===== src/rtl/mips_pkg.sv =====
// Shared encodings for the multicycle MIPS control path: FSM state codes,
// opcodes, ALU operation classes, datapath mux selects and the control word.
package mips_pkg;

  typedef enum logic [3:0] {
    S_FETCH   = 4'd0,
    S_DECODE  = 4'd1,
    S_MEMADR  = 4'd2,
    S_MEMRD   = 4'd3,
    S_MEMWB   = 4'd4,
    S_MEMWR   = 4'd5,
    S_RTYPEEX = 4'd6,
    S_RTYPEWB = 4'd7,
    S_BEQEX   = 4'd8,
    S_ADDIEX  = 4'd9,
    S_ADDIWB  = 4'd10,
    S_JEX     = 4'd11
  } state_e;

  localparam logic [5:0] OP_RTYPE = 6'b000000;
  localparam logic [5:0] OP_LW    = 6'b100011;
  localparam logic [5:0] OP_SW    = 6'b101011;
  localparam logic [5:0] OP_BEQ   = 6'b000100;
  localparam logic [5:0] OP_ADDI  = 6'b001000;
  localparam logic [5:0] OP_J     = 6'b000010;

  // ALU control decoder classes; 2'b11 is left undefined.
  localparam logic [1:0] ALUOP_ADD   = 2'b00;
  localparam logic [1:0] ALUOP_SUB   = 2'b01;
  localparam logic [1:0] ALUOP_FUNCT = 2'b10;

  localparam logic [1:0] SRCB_REG    = 2'b00;
  localparam logic [1:0] SRCB_FOUR   = 2'b01;
  localparam logic [1:0] SRCB_IMM    = 2'b10;
  localparam logic [1:0] SRCB_BRANCH = 2'b11;

  localparam logic [1:0] PCSRC_ALU    = 2'b00;
  localparam logic [1:0] PCSRC_ALUOUT = 2'b01;
  localparam logic [1:0] PCSRC_JUMP   = 2'b10;

  typedef struct packed {
    logic       irwrite;
    logic       memwrite;
    logic       regwrite;
    logic       regdst;
    logic       memtoreg;
    logic       iord;
    logic       alusrca;
    logic       pcen;
    logic [1:0] alusrcb;
    logic [1:0] pcsrc;
    logic [1:0] aluop;
    logic       instr_done;
    logic       illegal_op;
  } ctrl_t;

endpackage


===== src/rtl/mc_outdec.sv =====
// State-to-control-word decode for the multicycle controller. Moore outputs,
// qualified only by the memory handshake, the ALU zero flag and opcode legality.
module mc_outdec
  import mips_pkg::*;
(
  input  state_e state_i,
  input  logic   mem_ready_i,
  input  logic   zero_i,
  input  logic   op_legal_i,
  output ctrl_t  ctrl_o
);

  always_comb begin
    // NOTE: every field gets a default before the case so no latch is inferred.
    ctrl_o = '0;
    case (state_i)
      S_FETCH: begin
        ctrl_o.alusrcb = SRCB_FOUR;
        ctrl_o.aluop   = ALUOP_ADD;
        ctrl_o.pcsrc   = PCSRC_ALU;
        ctrl_o.irwrite = mem_ready_i;
        ctrl_o.pcen    = mem_ready_i;
      end
      S_DECODE: begin
        ctrl_o.alusrcb    = SRCB_BRANCH;
        ctrl_o.aluop      = ALUOP_ADD;
        ctrl_o.illegal_op = ~op_legal_i;
      end
      S_MEMADR, S_ADDIEX: begin
        ctrl_o.alusrca = 1'b1;
        ctrl_o.alusrcb = SRCB_IMM;
        ctrl_o.aluop   = ALUOP_ADD;
      end
      S_MEMRD: ctrl_o.iord = 1'b1;
      S_MEMWB: begin
        ctrl_o.regwrite   = 1'b1;
        ctrl_o.memtoreg   = 1'b1;
        ctrl_o.instr_done = 1'b1;
      end
      S_MEMWR: begin
        ctrl_o.iord       = 1'b1;
        ctrl_o.memwrite   = 1'b1;
        ctrl_o.instr_done = mem_ready_i;
      end
      S_RTYPEEX: begin
        ctrl_o.alusrca = 1'b1;
        ctrl_o.alusrcb = SRCB_REG;
        ctrl_o.aluop   = ALUOP_FUNCT;
      end
      S_RTYPEWB: begin
        ctrl_o.regwrite   = 1'b1;
        ctrl_o.regdst     = 1'b1;
        ctrl_o.instr_done = 1'b1;
      end
      S_ADDIWB: begin
        ctrl_o.regwrite   = 1'b1;
        ctrl_o.instr_done = 1'b1;
      end
      S_BEQEX: begin
        ctrl_o.alusrca    = 1'b1;
        ctrl_o.alusrcb    = SRCB_REG;
        ctrl_o.aluop      = ALUOP_SUB;
        ctrl_o.pcsrc      = PCSRC_ALUOUT;
        ctrl_o.pcen       = zero_i;
        ctrl_o.instr_done = 1'b1;
      end
      S_JEX: begin
        ctrl_o.pcsrc      = PCSRC_JUMP;
        ctrl_o.pcen       = 1'b1;
        ctrl_o.instr_done = 1'b1;
      end
      default: ctrl_o = '0;
    endcase
  end

endmodule


===== src/rtl/multicycle_control.sv =====
// Multicycle MIPS main controller: opcode decode, state register and next-state
// logic, with write enables suppressed in any cycle that reset is high.
module multicycle_control
  import mips_pkg::*;
#(
  parameter int OP_WIDTH = 6
) (
  input  logic                clk,
  input  logic                reset,
  input  logic [OP_WIDTH-1:0] op,
  input  logic                zero,
  input  logic                mem_ready,
  output logic                irwrite,
  output logic                memwrite,
  output logic                regwrite,
  output logic                regdst,
  output logic                memtoreg,
  output logic                iord,
  output logic                alusrca,
  output logic                pcen,
  output logic [1:0]          alusrcb,
  output logic [1:0]          pcsrc,
  output logic [1:0]          aluop,
  output logic                instr_done,
  output logic                illegal_op,
  output logic [3:0]          state_dbg
);

  localparam logic [OP_WIDTH-1:0] LW_OP    = OP_WIDTH'(OP_LW);
  localparam logic [OP_WIDTH-1:0] SW_OP    = OP_WIDTH'(OP_SW);
  localparam logic [OP_WIDTH-1:0] RTYPE_OP = OP_WIDTH'(OP_RTYPE);
  localparam logic [OP_WIDTH-1:0] BEQ_OP   = OP_WIDTH'(OP_BEQ);
  localparam logic [OP_WIDTH-1:0] ADDI_OP  = OP_WIDTH'(OP_ADDI);
  localparam logic [OP_WIDTH-1:0] J_OP     = OP_WIDTH'(OP_J);

  state_e state_q, state_d;
  ctrl_t  ctrl;
  logic   is_lw, is_sw, is_rtype, is_beq, is_addi, is_j, op_legal;

  assign is_lw    = (op == LW_OP);
  assign is_sw    = (op == SW_OP);
  assign is_rtype = (op == RTYPE_OP);
  assign is_beq   = (op == BEQ_OP);
  assign is_addi  = (op == ADDI_OP);
  assign is_j     = (op == J_OP);
  assign op_legal = is_lw | is_sw | is_rtype | is_beq | is_addi | is_j;

  always_comb begin
    state_d = S_FETCH;
    case (state_q)
      S_FETCH:  state_d = mem_ready ? S_DECODE : S_FETCH;
      S_DECODE: begin
        if (is_lw || is_sw) state_d = S_MEMADR;
        else if (is_rtype)  state_d = S_RTYPEEX;
        else if (is_beq)    state_d = S_BEQEX;
        else if (is_addi)   state_d = S_ADDIEX;
        else if (is_j)      state_d = S_JEX;
        else                state_d = S_FETCH;
      end
      S_MEMADR:  state_d = is_sw ? S_MEMWR : S_MEMRD;
      S_MEMRD:   state_d = mem_ready ? S_MEMWB : S_MEMRD;
      S_MEMWR:   state_d = mem_ready ? S_FETCH : S_MEMWR;
      S_RTYPEEX: state_d = S_RTYPEWB;
      S_ADDIEX:  state_d = S_ADDIWB;
      // Final states and the unused codes 12-15 all return to FETCH.
      default:   state_d = S_FETCH;
    endcase
  end

  // NOTE: sequential state uses non-blocking assignment; comb logic uses blocking.
  always_ff @(posedge clk) begin
    if (reset) state_q <= S_FETCH;
    else       state_q <= state_d;
  end

  mc_outdec u_outdec (
    .state_i     (state_q),
    .mem_ready_i (mem_ready),
    .zero_i      (zero),
    .op_legal_i  (op_legal),
    .ctrl_o      (ctrl)
  );

  // Enables are masked by reset combinationally so an aborted instruction
  // cannot commit anything in the reset cycle itself.
  assign irwrite    = ctrl.irwrite    & ~reset;
  assign memwrite   = ctrl.memwrite   & ~reset;
  assign regwrite   = ctrl.regwrite   & ~reset;
  assign pcen       = ctrl.pcen       & ~reset;
  assign instr_done = ctrl.instr_done & ~reset;
  assign illegal_op = ctrl.illegal_op & ~reset;
  assign regdst     = ctrl.regdst;
  assign memtoreg   = ctrl.memtoreg;
  assign iord       = ctrl.iord;
  assign alusrca    = ctrl.alusrca;
  assign alusrcb    = ctrl.alusrcb;
  assign pcsrc      = ctrl.pcsrc;
  assign aluop      = ctrl.aluop;
  assign state_dbg  = state_q;

endmodule


===== config.mk =====
export PLATFORM = ihp-sg13g2
export DESIGN_NAME = multicycle_control
export DESIGN_NICKNAME = d
export VERILOG_FILES = /design/src/rtl/mips_pkg.sv /design/src/rtl/mc_outdec.sv /design/src/rtl/multicycle_control.sv
export SDC_FILE = /design/constraint.sdc
export NUM_CORES = 1
export LEC_CHECK = 0
export BUFFER_PORTS_ARGS = -buffer_cell sg13g2_buf_1
export CAP_MARGIN = 15
export CORE_AREA = 35 35 98 101
export CTS_CLUSTER_DIAMETER = 30
export DETAILED_ROUTE_END_ITERATION = 8
export DIE_AREA = 0 0 133 136
export PLACE_DENSITY_LB_ADDON = 0.1
export SYNTH_ARGS = -nofsm -noshare
export SYNTH_HDL_FRONTEND = slang
export SYNTH_SLANG_ARGS = --single-unit

===== constraint.sdc =====
create_clock -name clk -period 0.9 [get_ports clk]
set_input_delay 0.135 -clock clk [delete_from_list [all_inputs] [get_ports clk]]
set_output_delay 0.135 -clock clk [all_outputs]
set_load 0.02 [all_outputs]

# [Word-level counts from Yosys, hierarchy flattened]
# Cells that the tools add are included.
[word_totals] register_bits=4 inputBits=10 output_inout_bits=20
[classes] eq_ne=16 n_mux=23 bitwise=13 n_reduce_logical=8
[ops] cell="$pmux W4 S7" n=1
[ops] cell="$mux W4" n=5
[ops] cell="$eq A4 B3 Y1 const B" n=4
[ops] cell="$eq A4 B4 Y1 const B" n=4
[ops] cell="$eq A6 B6 Y1 const B" n=2
[ops] cell="$mux W1" n=9
[ops] cell="$mux W3" n=3
[ops] cell="$eq A4 B2 Y1 const B" n=2
[ops] cell="$pmux W2 S2" n=2
[ops] cell="$and A1 B1 Y1" n=6
[ops] cell="$eq A6 B2 Y1 const B" n=1
[ops] cell="$eq A6 B3 Y1 const B" n=1
[ops] cell="$eq A6 B4 Y1 const B" n=1
[ops] cell="$logic_not A6 Y1" n=1
[ops] cell="$pmux W2 S3" n=1
[ops] cell="$or A1 B1 Y1" n=5
[ops] cell="$reduce_or A5 Y1" n=1
[ops] cell="$eq A4 B1 Y1 const B" n=1
[ops] cell="$logic_not A4 Y1" n=1
[ops] cell="$reduce_or A2 Y1" n=2
[ops] cell="$reduce_or A4 Y1" n=1
[ops] cell="$pmux W1 S3" n=1
[ops] cell="$reduce_or A3 Y1" n=1
[ops] cell="$not A1 Y1" n=2
[ops] cell="2 further kinds" n=2

# [Logic depth before layout (Yosys ltp)]
# Gate-level depths: netlist of run 1.
[logic_depth] ltp_word=9 mapped_depth=5

# [Modules after synthesis]
# Synthesis of run 1 repeated with hierarchy kept, for this count alone.
[hier_totals] hier_cells=96 area_unflattened_um2=1110.3
[modules_own_cells] mod="multicycle_control" instances=1 cells_each=61 area_each_um2=774.7 seq_area_each_um2=196.0
[modules_own_cells] mod="mc_outdec" instances=1 cells_each=35 area_each_um2=335.6 seq_area_each_um2=0.0

# [Worst setup path after synthesis of run 1]
# No wires, ideal clock.
[synth_path] kind="reg-to-output" startpoint="register state_q[0], in the netlist state_dbg[0]" endpoint="output port pcsrc[0]" arrival_ps=832 required_time_ps=765 slack_ps=-67 stages_incl_launch_ff=5 path_cell_list="dfrbpq_1 buf_16 or2_2 nor2_1 buf_1"
[synth_via] elab_chain_len=2
[synth_rtl] element="from (decl)" line="multicycle_control.sv:36" source="state_e state_q, state_d;"
[synth_rtl] element="from (signal assigned)" line="multicycle_control.sv:73" source="else state_q <= state_d;"
[synth_rtl] element="$eq A4 B4 Y1" line="mc_outdec.sv:16" source="case (state_i)"
[synth_rtl] element="$pmux W2 S2 *" line="mc_outdec.sv:16"
[synth_rtl] element="to (decl)" line="multicycle_control.sv:22" source="output logic [1:0] pcsrc,"
# Mark *: on every way between the ends. The rest lies on a longest branch, timed or not.

# [Final worst setup path of run 1]
[layout_path] startpoint="register state_q[1], in the netlist state_dbg[1]" endpoint="output port pcen"
[layout_via] elab_chain_len=3
[layout_rtl] element="$eq A4 B4 Y1 / $logic_not A4 Y1 (equally long branches)" line="mc_outdec.sv:16"
[layout_rtl] element="$pmux W1 S3 *" line="mc_outdec.sv:16"
[layout_rtl] element="$and A1 B1 Y1 *" line="multicycle_control.sv:89" source="assign pcen = ctrl.pcen & ~reset;"
[layout_rtl] element="to (decl)" line="multicycle_control.sv:20" source="output logic pcen,"
# Marked as above.

==> results of run 1 <==
[timing repair]
action,CTS,global route
resized for setup,37,24
pin swaps,7,15
setup buffers,8,8
setup endpoints to repair,19,19
[cell type report]
type | instances | share of cell area [%]
Timing Repair Buffer | 76 | 42.2
Multi-Input combinational cell | 75 | 42.1
Sequential cell | 4 | 10.3
Inverter | 6 | 2.20
Clock buffer | 4 | 1.74
Tie cell | 4 | 1.47
[Yosys cell counts (all sizes together) (3+ instances only)]
library cell,count
nor2,12
nand2,6
dfrbpq,4
inv,6
nand2b,5
nand3,3
buf,5
a22oi,3
a21oi,8
nor3,8
and3,4
o21ai,10
[metrics by stage]
step	std cells	hold slack [ns]	utilization [%]	TNS (ns)	setup slack, ns
floorplan	94	0.269	-	-0.0203	-0.0203
global route	169	0.376	52.0	-1.64	-0.158
detailed placement	150	0.426	39.8	-0.246	-0.0615
global placement	150	0.425	39.8	-0.0683	-0.0404
finish	169	0.332	52.0	-0.785	-0.117
CTS	161	0.325	45.7	-0.624	-0.122
[power by group through the flow]
stage,Combinational [mW],Sequential (mW),Clock [mW]
floorplan,0.0770,0.254,0
global placement,0.128,0.252,0
detailed placement,0.130,0.252,0
CTS,0.153,0.250,0.129
global route,0.180,0.250,0.137
finish,0.164,0.250,0.127
[worst max-delay path, delay by kind of cell, from the launching register on]
kind            cells  cell delay [ns]
simple gates        2             0.24
flops               1             0.20
compound gates      2             0.19
buf+inv             1             0.12
[layer usage]
layer / vias up / wire [um] / share of wire [%] / global-route usage (%)
Metal3: 2 / 1530 / 39 / 4.05
Metal2: 343 / 2410 / 61 / 7.61
Metal4: 0 / 4 / 0.10 / 0
Metal5: - / 0 / 0 / 0
Metal1: 475 / - / - / -
[path summary, 6_finish.rpt]
| kind | slack (ns) | end | start | depth (start not counted) |
|---|---|---|---|---|
| worst min-delay path | 0.33 | state_dbg[0]$_SDFF_PP0_ | op[5] | 4 |
| worst max-delay path | -0.12 | pcen | state_dbg[1]$_SDFF_PP0_ | 5 |
| worst max register to register | -0.02 | state_dbg[2]$_SDFF_PP0_ | state_dbg[0]$_SDFF_PP0_ | 7 |
| worst min register to register | 0.43 | state_dbg[0]$_SDFF_PP0_ | state_dbg[3]$_SDFF_PP0_ | 3 |
[cells by family after synthesis]
| logic type | Yosys count | synth area share, % |
|---|---|---|
| AOI/OAI and AO/OA | 24 | 22.0 |
| and+or+nand+nor | 47 | 41.1 |
| DFF | 4 | 17.9 |
| other | 1 | 0.663 |
| xor gates and xnor gates | 4 | 5.31 |
| buffers and inverters | 11 | 12.9 |
==> impl_metrics.yaml, run 1 <==
power:
  switching_share_pct: 25.2
  peakVddDrop_mv: 1.44
  seq_power_share_pct: 46.2
  p_switching_uw: 136
  power.total_uw: 540
  combPwrFrac_pct: 30.3
  power.leakage_nw: 124
  p_int_uw: 404
  clock_power_share_pct: 23.5
  power_density_mw_per_mm2: 273
worst_setup_path:
  slowest_stage: "dfrbpq_2"
  worstPathRequired_ns: 0.76
  worstPathArrival_ns: 0.88
  cp_max_fo: 6
  start_kind: "register"
  crit_type: "register to output pin"
  path_cells: "or2_2 > o21ai_1 > a21oi_1 > nor3_2 > buf_2"
  end_kind: "output pin"
  max_stage_delay_ns: 0.20
sta:
  post-route-period-util_pct: 113
  final_hold_viol_count: 0
  drv_slew: 0
  maxSlewHeadroom_pct: 93.5
  tightest_slew_ns: 0.163
  skew_ns: 0.000451
  final.min_clock_period_ns: 1.02
  setup_viol: 15
  drv_fanout: 0
  finalWorstSetupSlack_ns: -0.117
  rsz0062_at_grt: "true"
  clock.fmax_ghz: 0.983
clock_tree:
  h-tree-depth: 1
  cts_root_buf: "buf_2"
  cts_tree: "done"
  numCtsBuffers: 3
  clkSinkCount: 4
  clk_pin_slew_ns: 0.03
  clk_latency_ns: 0.14
  clockBufferDepth: 2
  ctsHoldBuffers: 0
logic_synthesis:
  ys_types: 31
  syn-cell-area_sq_mm: 0.00109
  syn_inst: 91
  synth_area_leader_cell: "dfrbpq_1"
  synth_area_leaders: "dfrbpq_1 18%, o21ai_1 8.3%, nor2_1 8.0%, a21oi_1 5.8%, nor3_1 5.8%"
  avgSynthCellArea_sq_um: 12.0
  ys_ff_latch: 4
  synth_ff_type: "dfrbpq_1"
  synth_top_area_share_pct: 17.9
  synth_warnings: 1
  yosysSeqAreaShare_pct: 17.9
placement:
  post-dp-hpwl_um: 3250
  gp_congestion: 0.482
  placed_cell_area_sq_mm: 0.00152
  portBuffers: 29
floorplanning:
  core_sq_mm: 0.00380
  ios: 30
  rows: 16
  taps: 0
  fp.dieW_um: 133
  die_height_um: 136
  die-area_sq_mm: 0.0181
  start_util_pct: 28.8
finish:
  drive_gt1_share_pct: 38.5
  final_common_cell: "buf_1"
  diodes: 0
  multi_input_area_sq_um: 833
  largest_register_ffs: 4
  fin_area_sq_mm: 0.00198
  area_delta_synth_final_pct: 80.8
  final_cell_mix: "44 x buf_1, 20 x buf_2, 15 x buf_8, 10 x o21ai_1"
  fillerInstances: 260
  regArea_sq_um: 203
  fin_nets: 180
detailed_routing:
  drt-total-wl_um: 3940
  drc: 0
  vias: 820
  drt_iter0_markers: 37
  wl_per_cell_um: 23.3
  routed_via_density: 4.85
  ant_nets: 0
  firstDrtPassIters: 4
grt:
  antenna_found_initial: 0
  grt_start_max_net_pins: 9
  first_global_vias: 877
  grt_pass1_wl_um: 5690
  grt_use_total_pct: 2.81
  overflow: 0
outcome:
  violations: "setup timing"
  status: "complete, but fails checks"
min_path:
  hold_class: "input port to register"
job:
  cap_violations: 0
Power figures use the tool's default switching activity.
==> inputs of run 2 (changes only) <==
--- a/config.mk
+++ b/config.mk
@@ -5,6 +5,7 @@
 export SDC_FILE = /design/constraint.sdc
 export NUM_CORES = 1
 export LEC_CHECK = 0
+export ABC_AREA = 1
 export BUFFER_PORTS_ARGS = -buffer_cell sg13g2_buf_1
 export CAP_MARGIN = 15
 export CORE_AREA = 35 35 98 101
==> impl_metrics.yaml, run 2 <==
outcome:
  status: "complete, but fails checks"
  violations: "setup timing"
worst_setup_path:
  slowest_stage: "dfrbpq_2"
  r2r-start: "state_dbg[0]$_SDFF_PP0_"
  worstPathRequired_ns: 0.76
  cp_max_fo: 5
  path_cells: "inv_2 > nand2_2 > buf_8 > nor2_2 > buf_1 > inv_2 > nor2_1 > buf_2"
  end_kind: "output pin"
  crit_type: "register to output pin"
  max_stage_delay_ns: 0.21
  cpMostUsedCell: "inv_2"
  rrSetupSlack_ns: -0.07
  rr_endpoint: "state_dbg[0]$_SDFF_PP0_"
  ff2ff_path_depth: 9
  worstPathArrival_ns: 0.89
  start_kind: "register"
finish:
  area_delta_synth_final_pct: 92.2
  final_cells: 177
  fin_nets: 189
  drive_gt1_share_pct: 42.4
  final_cell_mix: "38 x buf_1, 21 x buf_2, 18 x nor2_1, 13 x buf_8"
  final_common_cell: "buf_1"
  diodes: 0
  largest_register_ffs: 4
min_path:
  min_to: "state_dbg[1]$_SDFF_PP0_"
  hold_class: "input port to register"
  hold_depth: 4
  hp-start: "reset"
sta:
  clock.fmax_ghz: 0.976
  finalSetupTns_ns: -1.12
  maxSlewHeadroom_pct: 93.9
  skew_ns: 0.00265
  drv_fanout: 0
  final_hold_viol_count: 0
  setup_viol: 15
  rsz0062_at_grt: "true"
  finalWorstSetupSlack_ns: -0.124
  post-route-period-util_pct: 114
  tightest_slew_ns: 0.154
  final.min_clock_period_ns: 1.02
  drv_slew: 0
detailed_routing:
  wl_per_cell_um: 19.9
  routed_via_density: 4.71
  vias: 834
  ant_nets: 0
  drc: 0
  drt-total-wl_um: 3530
  drt_iter0_markers: 24
  firstDrtPassIters: 4
clock_tree:
  clk_latency_ns: 0.14
  ctsHoldBuffers: 0
  cts_root_buf: "buf_2"
  cts_tree: "done"
  clk_pin_slew_ns: 0.03
  clkSinkCount: 4
  clockBufferDepth: 2
  numCtsBuffers: 3
  h-tree-depth: 1
power:
  combPwrFrac_pct: 28.4
  p_int_uw: 380
  power.leakage_nw: 132
  p_switching_uw: 120
  clock_power_share_pct: 21.4
  power.total_uw: 500
  power_density_mw_per_mm2: 267
  peakVddDrop_mv: 2.91
  switching_share_pct: 24.1
  seq_power_share_pct: 50.2
floorplanning:
  die-area_sq_mm: 0.0181
  start_util_pct: 25.7
  core_sq_mm: 0.00380
  rows: 16
  ios: 30
  fp.dieW_um: 133
  die_height_um: 136
  taps: 0
logic_synthesis:
  synth.most_common_cell: "nor2_1"
  synth_area_leader_cell: "dfrbpq_1"
  synth_top_area_share_pct: 20.1
  synth_area_leaders: "dfrbpq_1 20%, nor2_1 19%, nand2_1 13%, inv_1 9.5%, nand3_1 9.3%"
  synth_common_cells: "25 x nor2_1, 17 x inv_1, 17 x nand2_1"
  syn-cell-area_sq_um: 976
  avgSynthCellArea_sq_um: 9.48
  synth_ff_type: "dfrbpq_1"
  ys_types: 16
  syn_inst: 103
  synth_warnings: 1
  ys_ff_latch: 4
  yosysSeqAreaShare_pct: 20.1
grt:
  grt_use_total_pct: 2.61
  antenna_found_initial: 0
  overflow: 0
  grt_pass1_wl_um: 5310
  grt_start_max_net_pins: 6
  first_global_vias: 836
placement:
  placed_cells: 162
  gp_congestion: 0.515
  post-dp-hpwl_um: 2930
  portBuffers: 29
job:
  cap_violations: 0
## run 2: cell count changes after synthesis, sizes merged, moves of 3 or more
cell	before	now
inv	6	17
buf	5	1
and3	4	0
o21ai	10	1
nand3	3	10
nand2	6	21
nor3	8	4
a22oi	3	0
nor2	12	30
## run 2: worst max-delay path: cells and delay by family (launching register included)
family	cells	cell delay [ns]
buffers and inverters	5	0.35
AND/OR/NAND/NOR	3	0.20
flip-flops	1	0.21
## run 2: through the flow
step / setup slack (ns) / hold slack, ns / area (sq um) / util, %
2_1_floorplan: 0.00496 / 0.275 / 1030 / -
3_3_place_gp: -0.0437 / 0.364 / 1450 / 38.1
3_5_place_dp: -0.0318 / 0.364 / 1450 / 38.1
4_1_cts: -0.111 / 0.272 / 1710 / 44.9
5_1_grt: -0.202 / 0.304 / 1880 / 49.3
6_report: -0.124 / 0.279 / 1880 / 49.3
## run 2: worst max-delay path by stage
stage	slack, ns	from	to	cells after the start
2_1_floorplan	0.005	state_dbg[3]$_SDFF_PP0_	illegal_op	5
3_3_place_gp	-0.04	state_dbg[3]$_SDFF_PP0_	state_dbg[1]$_SDFF_PP0_	7
3_5_place_dp	-0.03	state_dbg[3]$_SDFF_PP0_	state_dbg[1]$_SDFF_PP0_	7
4_1_cts	-0.11	state_dbg[2]$_SDFF_PP0_	illegal_op	6
5_1_grt	-0.20	state_dbg[2]$_SDFF_PP0_	memwrite	7
6_report	-0.12	state_dbg[1]$_SDFF_PP0_	memwrite	8
## run 2: cells by family after synthesis
group	count (synthesis)	share of synthesized area [%]
other cells	1	0.743
flops	4	20.1
compound gates	8	7.99
simple gates	72	61.0
buf+inv	18	10.2
## run 2: cell type report
cell class / instances / area [sq um]
clock buffers: 3 / 27.2
fillers: 253 / 1930
inverters: 17 / 103
multi-input cells: 80 / 767
flip-flops and latches: 4 / 203
tie cells: 4 / 29.0
repair buffers: 69 / 746
## run 2: power by group through the flow
stage          Sequential (mW)  Clock, mW  Combinational, mW
2_1_floorplan            0.255          0             0.0535
6_report                 0.251      0.107              0.142
4_1_cts                  0.250      0.111              0.124
3_3_place_gp             0.252          0              0.107
3_5_place_dp             0.252          0              0.107
5_1_grt                  0.251      0.126              0.157
## run 2: repair_timing
item | 4_1_cts | 5_1_grt
setup buffers | 9 | 3
endpoints found under the setup margin | 19 | 20
resized for setup | 40 | 24
pin swaps | 12 | 8
## run 2: metal layers
layer,up-vias,GRT usage [%],wire length (um)
Metal1,468,-,-
Metal2,354,6.54,1940
Metal3,12,4.16,1530
Metal4,0,0,57
Metal5,-,0,0
==> inputs of run 3 (changes only) <==
--- a/config.mk
+++ b/config.mk
@@ -12,6 +12,7 @@
 export CTS_CLUSTER_DIAMETER = 30
 export DETAILED_ROUTE_END_ITERATION = 8
 export DIE_AREA = 0 0 133 136
+export HOLD_SLACK_MARGIN = 0.02
 export PLACE_DENSITY_LB_ADDON = 0.1
 export SYNTH_ARGS = -nofsm -noshare
 export SYNTH_HDL_FRONTEND = slang
==> constraint.sdc (replaced) <==
create_clock -name clk -period 1.15 [get_ports clk]
set_input_delay 0.1725 -clock clk [delete_from_list [all_inputs] [get_ports clk]]
set_output_delay 0.1725 -clock clk [all_outputs]
set_load 0.02 [all_outputs]
==> impl_metrics.yaml, run 3 (synthesized netlist as in run 2, its figures left out) <==
outcome:
  status: "finished clean"
worst_setup_path:
  end_kind: "output pin"
  start_kind: "register"
  slowest_stage: "dfrbpq_2"
  crit_family: "simple AND/OR/NAND/NOR gates"
  critPathBufInv: 2
  path_cells: "buf_8 > nand2_1 > nor2_2 > nor2_2 > nand3_1 > buf_1"
  crit_start: "state_dbg[1]$_SDFF_PP0_"
  ff2ff_path_depth: 8
  max_stage_delay_ns: 0.22
  cp_max_fo: 4
  crit_type: "register to output pin"
  cp_num_cells: 6
  cpMostUsedCell: "nor2_2"
  worstPathRequired_ns: 0.98
  worstPathArrival_ns: 0.90
  r2r-start: "state_dbg[3]$_SDFF_PP0_"
power:
  peakVddDrop_mv: 1.73
  combPwrFrac_pct: 22.0
  power.total_uw: 356
  p_int_uw: 274
  seq_power_share_pct: 55.2
  p_switching_uw: 82.6
  power_density_mw_per_mm2: 259
  switching_share_pct: 23.2
  clock_power_share_pct: 22.8
  power.leakage_nw: 151
sta:
  drv_fanout: 0
  maxSlewHeadroom_pct: 94.1
  final_hold_viol_count: 0
  tightest_slew_ns: 0.147
  skew_ns: 0.000576
  clock.fmax_ghz: 0.933
  post-route-period-util_pct: 93.2
  finalWorstSetupSlack_ns: 0.0783
  setup_viol: 0
  rsz0062_at_grt: "true"
  final.min_clock_period_ns: 1.07
  drv_slew: 0
grt:
  antenna_found_initial: 0
  grt_use_total_pct: 2.39
  first_global_vias: 711
  grt_start_max_net_pins: 8
  overflow: 0
  grt_pass1_wl_um: 4670
placement:
  placed_cell_area_sq_mm: 0.00122
  gp_congestion: 0.497
  portBuffers: 29
  post-dp-hpwl_um: 2790
  placed_cells: 136
  dpl_worst_slack_ns: 0.101
floorplanning:
  rows: 16
  start_util_pct: 25.7
  ios: 30
  fp.dieW_um: 133
  die-area_sq_mm: 0.0181
  taps: 0
  core_sq_mm: 0.00380
  die_height_um: 136
finish:
  diodes: 0
  fin_nets: 162
  drive_gt1_share_pct: 17.3
  final_cells: 150
  largest_register_ffs: 4
  fin_area_sq_mm: 0.00137
  final_cell_mix: "38 x buf_1, 24 x nor2_1, 15 x nand2_1, 14 x inv_1, 10 x nand3_1"
  final_common_cell: "buf_1"
  fillerInstances: 285
  area_delta_synth_final_pct: 40.7
clock_tree:
  h-tree-depth: 1
  cts_root_buf: "buf_2"
  cts_tree: "done"
  clkSinkCount: 4
  clk_latency_ns: 0.13
  clk_pin_slew_ns: 0.03
  ctsHoldBuffers: 0
  numCtsBuffers: 3
  clockBufferDepth: 2
detailed_routing:
  drt-total-wl_um: 3170
  drt_iter0_markers: 15
  vias: 727
  drc: 0
  ant_nets: 0
  wl_per_cell_um: 21.1
  firstDrtPassIters: 4
  routed_via_density: 4.85
job:
  cap_violations: 0
min_path:
  hp-start: "reset"
  hold_class: "input port to register"
  hold_depth: 4
-- run 3: layout make-up --
class | count | area, sq um | area share [%]
flip-flops and latches | 4 | 203 | 14.8
clock buffers | 3 | 27.2 | 1.98
multi-input cells | 80 | 684 | 49.8
repair buffers | 42 | 332 | 24.2
inverters | 17 | 98.0 | 7.13
tie cells | 4 | 29.0 | 2.11
-- run 3: worst paths after layout --
check                             to  slack (ns)
min reg2reg  state_dbg[3]$_SDFF_PP0_        0.38
max                          alusrca        0.08
max reg2reg  state_dbg[0]$_SDFF_PP0_        0.22
min          state_dbg[2]$_SDFF_PP0_        0.30
-- run 3: routing by layer --
layer	share of wire [%]	GRT usage [%]	vias to the layer above	routed length [um]
Metal1	-	-	411	-
Metal2	51	5.38	310	1610
Metal4	0.22	0	0	7
Metal3	49	4.28	6	1550
Metal5	0	0	-	0
-- run 3: worst register-to-register path: cells and delay by family (launching register included) --
family,cells,stage delay [ns]
DFF,1,0.20
and+or+nand+nor,6,0.43
buffers and inverters,2,0.18
-- run 3: what timing repair did --
action / 4_1_cts / 5_1_grt
pin swaps: 2 / 8
resized for setup: 4 / 8
setup buffers: 2 / 9
setup endpoints to repair: 2 / 9
-- run 3: power groups by stage --
stage               Combinational [mW]  Clock, mW  Sequential (mW)
floorplan                       0.0406          0            0.198
global placement                0.0720          0            0.196
detailed placement              0.0711          0            0.196
CTS                             0.0741     0.0845            0.195
global route                    0.0899     0.0924            0.197
finish                          0.0785     0.0813            0.197
-- run 3: metrics by stage --
step / hold slack [ns] / util [%] / setup TNS (ns)
after floorplan: 0.312 / - / 0
after detailed placement: 0.404 / 32.0 / 0
after CTS: 0.307 / 33.3 / 0
after global placement: 0.402 / 32.0 / 0
final: 0.301 / 36.1 / 0
after global routing: 0.324 / 36.1 / -0.00857
